===== config.mk =====
export PLATFORM = ihp-sg13g2
export DESIGN_NAME = spart_rx_flat
export DESIGN_NICKNAME = d
export VERILOG_FILES = /design/src/rtl/spart_pkg.sv /design/src/rtl/spart_rx_if.sv /design/src/rtl/spart_sync.sv /design/src/rtl/spart_rx.sv /design/src/flat_wrapper.sv
export SDC_FILE = /design/constraint.sdc
export NUM_CORES = 1
export LEC_CHECK = 0
export ABC_CLOCK_PERIOD_IN_PS = 1650
export BUFFER_PORTS_ARGS = -buffer_cell sg13g2_buf_2
export CELL_PAD_IN_SITES_DETAIL_PLACEMENT = 1
export CELL_PAD_IN_SITES_GLOBAL_PLACEMENT = 2
export CORE_MARGIN = 18
export CORE_UTILIZATION = 39
export CTS_CLUSTER_SIZE = 6
export DETAILED_ROUTE_END_ITERATION = 6
export PLACE_DENSITY = 0.9
export RECOVER_POWER = 25
export SYNTH_ARGS = -nofsm -noshare
export SYNTH_HDL_FRONTEND = slang
export SYNTH_SLANG_ARGS = --single-unit

===== constraint.sdc =====
create_clock -name clk -period 1.65 [get_ports clk]
set_clock_uncertainty 0.05 [all_clocks]
set_input_delay 0.33 -clock clk [delete_from_list [all_inputs] [get_ports clk]]
set_output_delay 0.33 -clock clk [all_outputs]
set_load 0.1 [all_outputs]

===== src/rtl/spart_pkg.sv =====
// Shared types and constants for the SPART serial port blocks.
package spart_pkg;

  localparam int unsigned SPART_OVS_DEFAULT = 16;
  localparam int unsigned SPART_DATA_BITS   = 8;

  typedef enum logic [1:0] {
    IDLE,
    START,
    DATA,
    STOP
  } rx_state_e;

endpackage


===== src/rtl/spart_rx_if.sv =====
// Pin-side and bus-side signals of the SPART receive datapath.
interface spart_rx_if;
  import spart_pkg::*;

  logic                       rxd;
  logic                       baud_en16;
  logic                       rd_strobe;
  logic [SPART_DATA_BITS-1:0] rx_data;
  logic                       rda;
  logic                       framing_err;
  logic                       overrun;

  modport master (
    output rxd, baud_en16, rd_strobe,
    input  rx_data, rda, framing_err, overrun
  );

  modport slave (
    input  rxd, baud_en16, rd_strobe,
    output rx_data, rda, framing_err, overrun
  );

endinterface


===== src/rtl/spart_sync.sv =====
// N-flop synchronizer for asynchronous inputs; resets to the idle-high level.
module spart_sync #(
  parameter int unsigned STAGES = 2
) (
  input  logic clk,
  input  logic rst,
  input  logic d,
  output logic q
);

  logic [STAGES-1:0] ff;

  always_ff @(posedge clk) begin
    if (!rst) ff <= '1;
    else      ff <= {ff[STAGES-2:0], d};
  end

  assign q = ff[STAGES-1];

endmodule


===== src/rtl/spart_rx.sv =====
// SPART 8N1 receiver: oversampled start/data/stop recovery with one-byte
// buffer and ready / framing-error / overrun status.
module spart_rx
  import spart_pkg::*;
#(
  parameter int unsigned OVS         = SPART_OVS_DEFAULT,
  parameter int unsigned SYNC_STAGES = 2
) (
  input  logic        clk,
  input  logic        rst,
  spart_rx_if.slave   bus
);

  localparam int unsigned TW = $clog2(OVS);
  localparam int unsigned BW = $clog2(SPART_DATA_BITS);
  localparam logic [TW-1:0] TICK_LAST = TW'(OVS - 1);
  localparam logic [TW-1:0] TICK_MID  = TW'(OVS / 2 - 1);
  localparam logic [BW-1:0] BIT_LAST  = BW'(SPART_DATA_BITS - 1);

  rx_state_e                  state;
  logic [TW-1:0]              tick_cnt;
  logic [BW-1:0]              bit_cnt;
  logic [SPART_DATA_BITS-1:0] shreg;
  logic                       rxs;
  logic                       load;

  spart_sync #(.STAGES(SYNC_STAGES)) u_sync (
    .clk (clk),
    .rst (rst),
    .d   (bus.rxd),
    .q   (rxs)
  );

  assign load = bus.baud_en16 && (state == STOP) && (tick_cnt == TICK_LAST);

  always_ff @(posedge clk) begin
    if (!rst) begin
      state           <= IDLE;
      tick_cnt        <= '0;
      bit_cnt         <= '0;
      shreg           <= '0;
      bus.rx_data     <= '0;
      bus.rda         <= 1'b0;
      bus.framing_err <= 1'b0;
      bus.overrun     <= 1'b0;
    end else begin
      if (bus.baud_en16) begin
        case (state)
          IDLE: begin
            if (!rxs) begin
              state    <= START;
              tick_cnt <= '0;
            end
          end
          START: begin
            if (tick_cnt == TICK_MID) begin
              tick_cnt <= '0;
              bit_cnt  <= '0;
              state    <= rxs ? IDLE : DATA;
            end else begin
              tick_cnt <= tick_cnt + 1'b1;
            end
          end
          DATA: begin
            if (tick_cnt == TICK_LAST) begin
              shreg    <= {rxs, shreg[SPART_DATA_BITS-1:1]};
              tick_cnt <= '0;
              bit_cnt  <= bit_cnt + 1'b1;
              if (bit_cnt == BIT_LAST) state <= STOP;
            end else begin
              tick_cnt <= tick_cnt + 1'b1;
            end
          end
          STOP: begin
            if (tick_cnt == TICK_LAST) begin
              tick_cnt <= '0;
              state    <= IDLE;
            end else begin
              tick_cnt <= tick_cnt + 1'b1;
            end
          end
          default: state <= IDLE;
        endcase
      end

      // A load coinciding with a CPU read keeps rda set and discards any overrun.
      if (load) begin
        bus.rx_data     <= shreg;
        bus.rda         <= 1'b1;
        bus.framing_err <= ~rxs;
        bus.overrun     <= bus.rd_strobe ? 1'b0 : (bus.overrun | bus.rda);
      end else if (bus.rd_strobe) begin
        bus.rda     <= 1'b0;
        bus.overrun <= 1'b0;
      end
    end
  end

endmodule


===== src/flat_wrapper.sv =====
// flat-port wrapper written by rule: the top's interface ports become plain ports
module spart_rx_flat import spart_pkg::*;
#(
  parameter int unsigned OVS         = SPART_OVS_DEFAULT,
  parameter int unsigned SYNC_STAGES = 2
)
  (clk, rst, bus_rxd, bus_baud_en16, bus_rd_strobe, bus_rx_data, bus_rda, bus_framing_err, bus_overrun);
  spart_rx_if bus_i ();
  input  logic clk;
  input  logic rst;
  input wire logic [$bits(bus_i.rxd)-1:0] bus_rxd;
  input wire logic [$bits(bus_i.baud_en16)-1:0] bus_baud_en16;
  input wire logic [$bits(bus_i.rd_strobe)-1:0] bus_rd_strobe;
  output wire logic [$bits(bus_i.rx_data)-1:0] bus_rx_data;
  output wire logic [$bits(bus_i.rda)-1:0] bus_rda;
  output wire logic [$bits(bus_i.framing_err)-1:0] bus_framing_err;
  output wire logic [$bits(bus_i.overrun)-1:0] bus_overrun;
  assign bus_i.rxd = bus_rxd;
  assign bus_i.baud_en16 = bus_baud_en16;
  assign bus_i.rd_strobe = bus_rd_strobe;
  assign bus_rx_data = bus_i.rx_data;
  assign bus_rda = bus_i.rda;
  assign bus_framing_err = bus_i.framing_err;
  assign bus_overrun = bus_i.overrun;
  spart_rx #(.OVS(OVS), .SYNC_STAGES(SYNC_STAGES)) u_core (.clk(clk), .rst(rst), .bus(bus_i));
endmodule

==> reports/metrics.csv, run 1 <==
metric;value;unit
Initial Utilization;0.4111;
Yosys top cell area share;0.5455;
fmax;655.7;MHz
drt pass-1 iters;4;
Vias/cell;5.570;
worst-margin pin slew;0.5092;ns
synthesized area;2694;um^2
WL Metal4;85;um
sequential power share;0.695;
max-fanout violation count;0;
port buffer count;15;
FF-to-FF setup slack;0.12;ns
Leak Pwr;0.1999;uW
Setup crit start kind;flip-flop;
pin count of the biggest net entering global routing;9;
H-tree levels;3;
synth-to-layout area growth;16.90;%
max_cap viols;0;
Iter 0 DRT Violations;58;
ys flop type;dfrbpq_1;
# rows;21;
wire length on Metal2;2973;um
fin nets;226;
clock share of power;0.270;
clk sinks;30;
post-DR wirelength/cell;22.91;um
Synth area leader;dfrbpq_1;
io pins;16;
TNS Setup;0;ns
vias in the first global route;1305;
tap cells;0;
CP Data Required Time;1.68;ns
die area;14190;um^2
post-synthesis register bit count;30;
Total GRT Usage;0.05376;
# hold bufs at CTS;0;
Final min period;1.525;ns
Final setup violation count;0;
CP Capture Type;flip-flop;
Psw;218.0;uW
WL final;5064;um
CP Class;reg -> reg;
fin crit share;0.9243;
Ys Warns;1;
Metal3 WL;2005;um
Max clock buf depth;2;
CTS resizes;0;
final core utilization;0.4806;
Vert. Die Dim;119.1;um
Die Span X;119.1;um
Crit Path Max Fanout;8;
Routed Antenna Nets;0;
DRC viols;0;
outcome;completed;
Final Hold Fails;0;
Gate power share;0.034;
top post-synthesis cells by count;dfrbpq_1, nand2_1, o21ai_1, nand2b_1, a21oi_1;
top cells by area, synth;dfrbpq_1, nand2_1, o21ai_1;
pwr dens;451.6;nW/um^2
layout cell share with drive strength beyond 1;0.08145;
Worst-Skew Late Latency;0.22;ns
total power;1422;uW
# fillers;467;
HPWL Detailed;3783;um
core area;6554;um^2
register area;1470;um^2
critical path arrival;1.55;ns
Hold Crit Class;in -> reg;
root buf cell;buf_4;
ant diodes;0;
fin. max-slew vios;0;
Syn Inst Count;162;
switching part of the total;0.1533;
RSZ-0062 raised after global routing;no;
Avg Inst Size Synth;16.63;um^2
initial antenna violation count;0;
Worst VDD drop;0.004841;V
most instantiated library cell after synthesis;dfrbpq_1;
detailed-route via count;1231;
Final Wtd Congestion;0.4651;
Worst slew margin;0.7969;
library cells used by synthesis;26;
CTS tree;built;
grt total ovfl;0;
global-route wire length before repair;8164;um
Post-CTS Setup Repair Bufs;0;
internal power;1204;uW
multi-input logic area;1078;um^2
register area share after synthesis;0.5455;
clock slew at reported path FFs;0.04;ns
CTS Buf Count;9;
power by group through the flow:
| stage | Clock (uW) | Combinational, uW | Sequential, uW |
|---|---|---|---|
| floorplan | 0 | 37.5 | 998 |
| global placement | 0 | 45.2 | 1000 |
| detailed placement | 0 | 46.6 | 1000 |
| CTS | 393 | 47.2 | 989 |
| global route | 429 | 54.6 | 988 |
| finish | 385 | 48.7 | 989 |
flip-flops by register name, indices dropped and copies added, names as in the netlist:
signal and count:
u_core.shreg 8, u_core.tick_cnt 4, u_core.bus.framing_err 1, u_core.u_sync.ff 2
u_core.bus.rda 1, u_core.bus.rx_data 8, u_core.state 2, u_core.bus.overrun 1
u_core.bit_cnt 3
final cells by class:
type | instances | area share
flip-flops and latches | 30 | 0.4666
multi-input cells | 117 | 0.3422
tie cells | 30 | 0.06912
repair buffers | 28 | 0.06855
clock buffers | 9 | 0.04147
inverters | 5 | 0.008641
clock inverters | 2 | 0.003456
layout by cell type, fill, tap and decap left out:
cell	synthesis	final
a21oi_1	12	12
a221oi_1	1	1
a22oi_1	4	4
and2_1	3	3
and3_1	1	1
and4_1	1	1
buf_1	5	21
buf_2	0	7
buf_4	2	9
dfrbpq_1	30	30
inv_1	5	7
mux2_1	2	2
nand2_1	23	23
nand2b_1	15	15
nand2b_2	1	1
nand3_1	8	8
nand3b_1	3	3
nand4_1	3	3
nor2_1	9	9
nor2b_1	3	3
nor3_1	9	9
nor3_2	1	1
o21ai_1	16	16
or2_1	1	1
or4_1	1	1
tiehi	1	30
through the flow:
step / hold slack, ns / worst slack [ns] / cell area, um^2 / instances
floorplan: 0.2026 / 0.3737 / 2905 / 191
global placement: 0.2121 / 0.2246 / 3023 / 210
detailed placement: 0.2178 / 0.1624 / 3023 / 210
CTS: 0.2142 / 0.1264 / 3164 / 221
global route: 0.2158 / 0.007256 / 3150 / 221
finish: 0.2220 / 0.1248 / 3150 / 221
worst max-delay path, cell delays in order (launching register included):
cell and delay [ns]:
dfrbpq_1 0.25, and3_1 0.22, nand4_1 0.46, buf_1 0.25, o21ai_1 0.15
metal layers:
layer / vias to the layer above / GRT usage / share of wire
Metal1: 665 / - / -
Metal5: - / 0 / 0
Metal2: 548 / 0.1520 / 0.59
Metal3: 18 / 0.07319 / 0.40
Metal4: 0 / 0 / 0.017
final timing paths:
path,start,to,depth (start not counted)
max,u_core.tick_cnt[0],u_core.bus.rx_data[2],4
min,bus_rxd,u_core.u_sync.ff[0],2
max reg2reg,u_core.tick_cnt[0],u_core.bus.rx_data[2],4
min reg2reg,u_core.u_sync.ff[0],u_core.u_sync.ff[1],1
kinds of logic (layout without fill, tap and decap cells):
logic type | Yosys count | count (layout) | synth area share
simple gates | 82 | 82 | 0.2707
compound gates | 33 | 33 | 0.1158
flops | 30 | 30 | 0.5455
buf+inv | 14 | 44 | 0.05185
mux | 2 | 2 | 0.01347
other cells | 1 | 30 | 0.002694
Power figures use the tool's default switching activity.
==> run 2: changes to the inputs <==
==> constraint.sdc (replaced) <==
create_clock -name clk -period 1.65 [get_ports clk]
set_clock_uncertainty 0.05 [all_clocks]
set_input_delay 0.4125 -clock clk [delete_from_list [all_inputs] [get_ports clk]]
set_output_delay 0.4125 -clock clk [all_outputs]
set_load 0.1 [all_outputs]
==> run 2 against run 1 <==
Against the previous run: first-iteration DRC count is 6.9% higher; final cell count is 1.4% higher; non-clock buffer count is 3 higher; via count is 1.6% higher; power is 0.53% lower; largest power group unchanged; highest routed layer unchanged.
==> reports/metrics.csv, run 2 (same netlist as run 1, synthesis figures left out) <==
metric;value;unit;change
fin. max-slew vios;0;;unchanged
Vert. Die Dim;119.1;um;unchanged
fin nets;229;;was 226
H-tree levels;3;;unchanged
synth-to-layout area growth;17.78;%;was 16.90%
Final Wtd Congestion;0.4639;;was 0.4651
TNS Setup;0;ns;unchanged
Total GRT Usage;0.05536;;was 0.05376
worst reg2reg path startpoint;u_core.tick_cnt[0];;unchanged
Metal3 WL;1902;um;was 2005 um
multi-input logic area;1070;um^2;was 1078 um^2
switching part of the total;0.1487;;was 0.1533
# rows;21;;unchanged
sequential power share;0.699;;was 0.695
CP Class;reg -> reg;;unchanged
clk sinks;30;;unchanged
pwr dens;445.8;nW/um^2;was 451.6 nW/um^2
post-DR wirelength/cell;22.10;um;was 22.91 um
io pins;16;;unchanged
Die Span X;119.1;um;unchanged
critical path arrival;1.30;ns;was 1.55 ns
tap cells;0;;unchanged
vias in the first global route;1365;;was 1305
Setup crit start kind;flip-flop;;unchanged
Max clock buf depth;2;;unchanged
# fillers;488;;was 467
detailed-route via count;1251;;was 1231
Worst VDD drop;0.002566;V;was 0.004841 V
pin count of the biggest net entering global routing;9;;unchanged
RR Endpoint;u_core.shreg[0];;was u_core.bus.rx_data[2]
Psw;210.4;uW;was 218.0 uW
CTS tree;built;;unchanged
# hold bufs at CTS;0;;unchanged
worst-margin pin slew;0.4222;ns;was 0.5092 ns
Final Hold Fails;0;;unchanged
initial antenna violation count;0;;unchanged
max_cap viols;0;;unchanged
Hold Startpoint;u_core.u_sync.ff[0];;was bus_rxd
grt total ovfl;0;;unchanged
clock slew at reported path FFs;0.04;ns;about the same
HPWL Detailed;3849;um;was 3783 um
Routed Antenna Nets;0;;unchanged
ant diodes;0;;unchanged
layout cell share with drive strength beyond 1;0.09821;;was 0.08145
CTS Buf Count;9;;unchanged
clock share of power;0.266;;was 0.270
die area;14190;um^2;unchanged
RSZ-0062 raised after global routing;no;;unchanged
register area;1470;um^2;unchanged
drt pass-1 iters;4;;unchanged
Worst-Skew Late Latency;0.22;ns;about the same
WL final;4951;um;was 5064 um
fin crit share;0.7590;;was 0.9243
Final min period;1.252;ns;was 1.525 ns
Leak Pwr;0.1950;uW;was 0.1999 uW
final core utilization;0.4842;;was 0.4806
WL Metal4;60;um;was 85 um
CP Data Required Time;1.70;ns;was 1.68 ns
max-fanout violation count;0;;unchanged
Post-CTS Setup Repair Bufs;0;;unchanged
root buf cell;buf_4;;unchanged
Initial Utilization;0.4111;;unchanged
Hold EP;u_core.u_sync.ff[1];;was u_core.u_sync.ff[0]
internal power;1204;uW;about the same
cell depth of the worst flop-to-flop path;5;;was 4
Iter 0 DRT Violations;62;;was 58
global-route wire length before repair;8488;um;was 8164 um
core area;6554;um^2;unchanged
hold depth;1;;was 2
FF-to-FF setup slack;0.40;ns;was 0.12 ns
Final setup violation count;0;;unchanged
Largest regs;u_core.bus.rx_data (8), u_core.shreg (8), u_core.tick_cnt (4);;unchanged
CTS resizes;0;;unchanged
Gate power share;0.035;;was 0.034
Vias/cell;5.585;;was 5.570
wire length on Metal2;2988;um;was 2973 um
Crit Path Max Fanout;7;;was 8
Worst slew margin;0.8316;;was 0.7969
CP Capture Type;flip-flop;;unchanged
worst hold slack;0.2286;ns;was 0.2220 ns
DRC viols;0;;unchanged
Hold Crit Class;reg -> reg;;was in -> reg
fmax;798.5;MHz;was 655.7 MHz
outcome;completed;;unchanged
most frequent cells in the layout;dfrbpq_1, tiehi, nand2_1, buf_1, o21ai_1;;unchanged
port buffer count;15;;unchanged
[run 2: cell count changes in the layout (fill, tap and decap cells not counted)]
cell and change:
nor3_1 +1, buf_2 +5, buf_1 -2, nor3_2 -1
[run 2: final cells by class]
cell class / instances / share of cell area
Tie cell: 30 / 0.06861
Sequential cell: 30 / 0.4631
Clock inverter: 2 / 0.003431
Timing Repair Buffer: 31 / 0.07776
Inverter: 5 / 0.008576
Multi-Input combinational cell: 117 / 0.3373
Clock buffer: 9 / 0.04117
[run 2: stage by stage]
stage          cell area (um^2)  setup slack [ns]  cells  total power [uW]
2_1_floorplan              2905            0.2912    191              1036
3_3_place_gp               3045            0.3134    213              1045
3_5_place_dp               3045            0.2829    213              1047
4_1_cts                    3186            0.4097    224              1422
5_1_grt                    3173            0.2138    224              1468
6_report                   3173            0.3976    224              1415
[run 2: power by group through the flow]
| stage | Sequential [uW] | Clock [uW] | Combinational (uW) |
|---|---|---|---|
| CTS | 989 | 386 | 47.5 |
| finish | 989 | 377 | 48.8 |
| global route | 989 | 422 | 57.1 |
| detailed placement | 1000 | 0 | 47.3 |
| floorplan | 998 | 0 | 37.5 |
| global placement | 1000 | 0 | 45.4 |
[run 2: routing by layer]
layer / track usage / part of all wire
Metal2: 0.1544 / 0.60
Metal3: 0.07700 / 0.38
Metal4: 0 / 0.012
Metal5: 0 / 0
[run 2: worst max-delay path: stages, from the launching register on]
cell	delay, ns
dfrbpq_1	0.25
nand4_1	0.16
nor3_1	0.31
buf_1	0.20
nand2b_1	0.10
a21oi_1	0.06
[run 2: worst max-delay path by stage]
stage	start	end	slack (ns)
after floorplan	bus_baud_en16	u_core.bit_cnt[1]	0.29
final	u_core.tick_cnt[0]	u_core.shreg[0]	0.40
after global placement	bus_baud_en16	u_core.shreg[2]	0.31
after CTS	u_core.tick_cnt[0]	u_core.bus.rx_data[1]	0.41
after detailed placement	bus_baud_en16	u_core.shreg[1]	0.28
after global routing	u_core.tick_cnt[0]	u_core.shreg[0]	0.21
==> run 3: changes to the inputs <==
ABC_CLOCK_PERIOD_IN_PS = 1100   (was 1650)
CORE_UTILIZATION = 35   (was 39)
PLACE_DENSITY = 0.85   (was 0.9)
clock period = 1.1 ns   (was 1.65 ns; I/O delays follow)
==> run 3 against run 2 <==
Against the previous run: critical endpoint is now u_core.bus.framing_err; routed wire length is 4.2% higher; via count up 2.2%; sequential power up 50%; global-route usage fell by 0.68 points; first-iteration DRC count fell by 15%; register-to-register slack got worse by 0.32 ns; fmax is 23% higher; power increased by 51%.
==> reports/metrics.csv, run 3 (same netlist as run 1, synthesis figures left out) <==
metric;value;unit;change
Placement Setup Slack;-0.07466;ns;was 0.2829 ns
HPWL Detailed;3730;um;was 3849 um
Final setup violation count;0;;unchanged
fin. max-slew vios;0;;unchanged
Die Span X;123.7;um;was 119.1 um
global-route wire length before repair;8186;um;was 8488 um
DRC viols;0;;unchanged
Vert. Die Dim;123.7;um;was 119.1 um
drt pass-1 iters;4;;unchanged
Final Wtd Congestion;0.4819;;was 0.4639
Crit Path Max Fanout;7;;unchanged
Setup crit start kind;flip-flop;;unchanged
post-DR wirelength/cell;21.94;um;was 22.10 um
H-tree levels;3;;unchanged
RR Endpoint;u_core.bus.framing_err;;was u_core.shreg[0]
hold depth;2;;was 1
Worst slew margin;0.9131;;was 0.8316
TNS Setup;0;ns;unchanged
Hold EP;u_core.u_sync.ff[0];;was u_core.u_sync.ff[1]
cell depth of the worst flop-to-flop path;6;;was 5
worst reg2reg path startpoint;u_core.tick_cnt[2];;was u_core.tick_cnt[0]
fin crit share;0.9267;;was 0.7590
tap cells;0;;unchanged
Final Instance Count excl. Fillers;235;;was 224
Initial Utilization;0.3709;;was 0.4111
Final Hold Fails;0;;unchanged
CP Class;reg -> reg;;unchanged
worst-margin pin slew;0.2179;ns;was 0.4222 ns
Metal3 WL;2070;um;was 1902 um
Worst Setup SP;u_core.tick_cnt[2];;was u_core.tick_cnt[0]
grt Metal2 use;0.1369;;was 0.1544
Vias/cell;5.438;;was 5.585
synth-to-layout area growth;23.10;%;was 17.78%
Leak Pwr;0.2338;uW;was 0.1950 uW
root buf cell;buf_4;;unchanged
worst hold slack;0.1614;ns;was 0.2286 ns
die area;15310;um^2;was 14190 um^2
Routed Antenna Nets;0;;unchanged
max_cap viols;0;;unchanged
CP Data Required Time;1.14;ns;was 1.70 ns
layout cell share with drive strength beyond 1;0.1872;;was 0.09821
WL final;5157;um;was 4951 um
fin nets;240;;was 229
grt total ovfl;0;;unchanged
pin count of the biggest net entering global routing;9;;unchanged
RSZ-0062 raised after global routing;yes;;was no
Final min period;1.019;ns;was 1.252 ns
core area;7265;um^2;was 6554 um^2
CTS Buf Count;9;;unchanged
port buffer count;15;;unchanged
wire length on Metal2;2975;um;was 2988 um
Largest regs;u_core.bus.rx_data (8), u_core.shreg (8), u_core.tick_cnt (4);;unchanged
Total GRT Usage;0.04855;;was 0.05536
ant diodes;0;;unchanged
CTS tree;built;;unchanged
Max clock buf depth;2;;unchanged
Hold Startpoint;bus_rxd;;was u_core.u_sync.ff[0]
io pins;16;;unchanged
Hold Crit Class;in -> reg;;was reg -> reg
FF-to-FF setup slack;0.08;ns;was 0.40 ns
Metal3 Use GR;0.06653;;was 0.07700
pwr dens;645.8;nW/um^2;was 445.8 nW/um^2
Most Used Layer, Global Route;Metal2;;unchanged
initial antenna violation count;0;;unchanged
most common cell after layout, fill and taps aside;tiehi;;
detailed-route via count;1278;;was 1251
max-fanout violation count;0;;unchanged
# rows;22;;was 21
routing usage on Metal4;0;;unchanged
max incr delay on CP;0.21;ns;was 0.31 ns
CP Capture Type;flip-flop;;unchanged
setup ws final;0.08061;ns;was 0.3976 ns
most frequent cells in the layout;tiehi, dfrbpq_1, buf_2, nand2_1;;was dfrbpq_1, tiehi, nand2_1, buf_1, o21ai_1
cell total after placement;214;;was 213
clk sinks;30;;unchanged
Worst path slowest cell;dfrbpq_2;;was nor3_1
fmax;981.0;MHz;was 798.5 MHz
vias in the first global route;1305;;was 1365
Iter 0 DRT Violations;53;;was 62
Worst VDD drop;0.003516;V;was 0.002566 V
Worst-Skew Late Latency;0.22;ns;about the same
critical path arrival;1.06;ns;was 1.30 ns
WL Metal4;111;um;was 60 um
clock slew at reported path FFs;0.04;ns;about the same
crit-path cells;and3_2 > nand4_1 > buf_4 > buf_1 > nor2b_1 > nor3_1;;was nand4_1 > nor3_1 > buf_1 > nand2b_1 > a21oi_1
outcome;completed;;unchanged
## run 3: how the worst max path moves through the flow
stage,end,slack (ns)
detailed placement,u_core.shreg[2],-0.07
floorplan,u_core.bit_cnt[1],-0.06
CTS,u_core.bus.rx_data[0],0.005
finish,u_core.bus.framing_err,0.08
global placement,u_core.shreg[1],-0.02
global route,u_core.shreg[1],-0.04
## run 3: timing repair
item,CTS,global route
pin swaps,1,3
endpoints found under the setup margin,6,26
setup buffers,0,10
hold buffers,0,0
resized for setup,2,9
## run 3: cell type report
| type | instances | area (um^2) |
|---|---|---|
| clock inverters | 2 | 10.89 |
| clock buffers | 9 | 130.6 |
| fillers | 537 | 3948 |
| repair buffers | 42 | 362.9 |
| flip-flops and latches | 30 | 1477 |
| tie cells | 30 | 217.7 |
| multi-input cells | 117 | 1090 |
| inverters | 5 | 27.22 |
## run 3: per-stage QoR
stage | utilization | total power (uW) | cell area [um^2]
floorplan | - | 1557 | 2927
global placement | 0.4231 | 1571 | 3074
detailed placement | 0.4231 | 1574 | 3074
CTS | 0.4431 | 2163 | 3219
global route | 0.4565 | 2224 | 3317
finish | 0.4565 | 2142 | 3317
## run 3: worst max-delay path, delay by kind of cell (launching register included)
kind / cells / cell delay (ns)
AND/OR/NAND/NOR: 4 / 0.43
buffers and inverters: 2 / 0.20
flip-flops: 1 / 0.21
## run 3: routing by layer
metal   vias up  part of all wire
Metal1      695                 -
Metal2      567              0.58
Metal3       16              0.40
Metal4        0             0.022
Metal5        -                 0
## run 3: where the power goes
group	switching [uW]	total (uW)	internal (uW)
clock	272	576	304
sequential	5.00	1480	1480
combinational	52.4	82.3	29.9
total	330	2140	1810
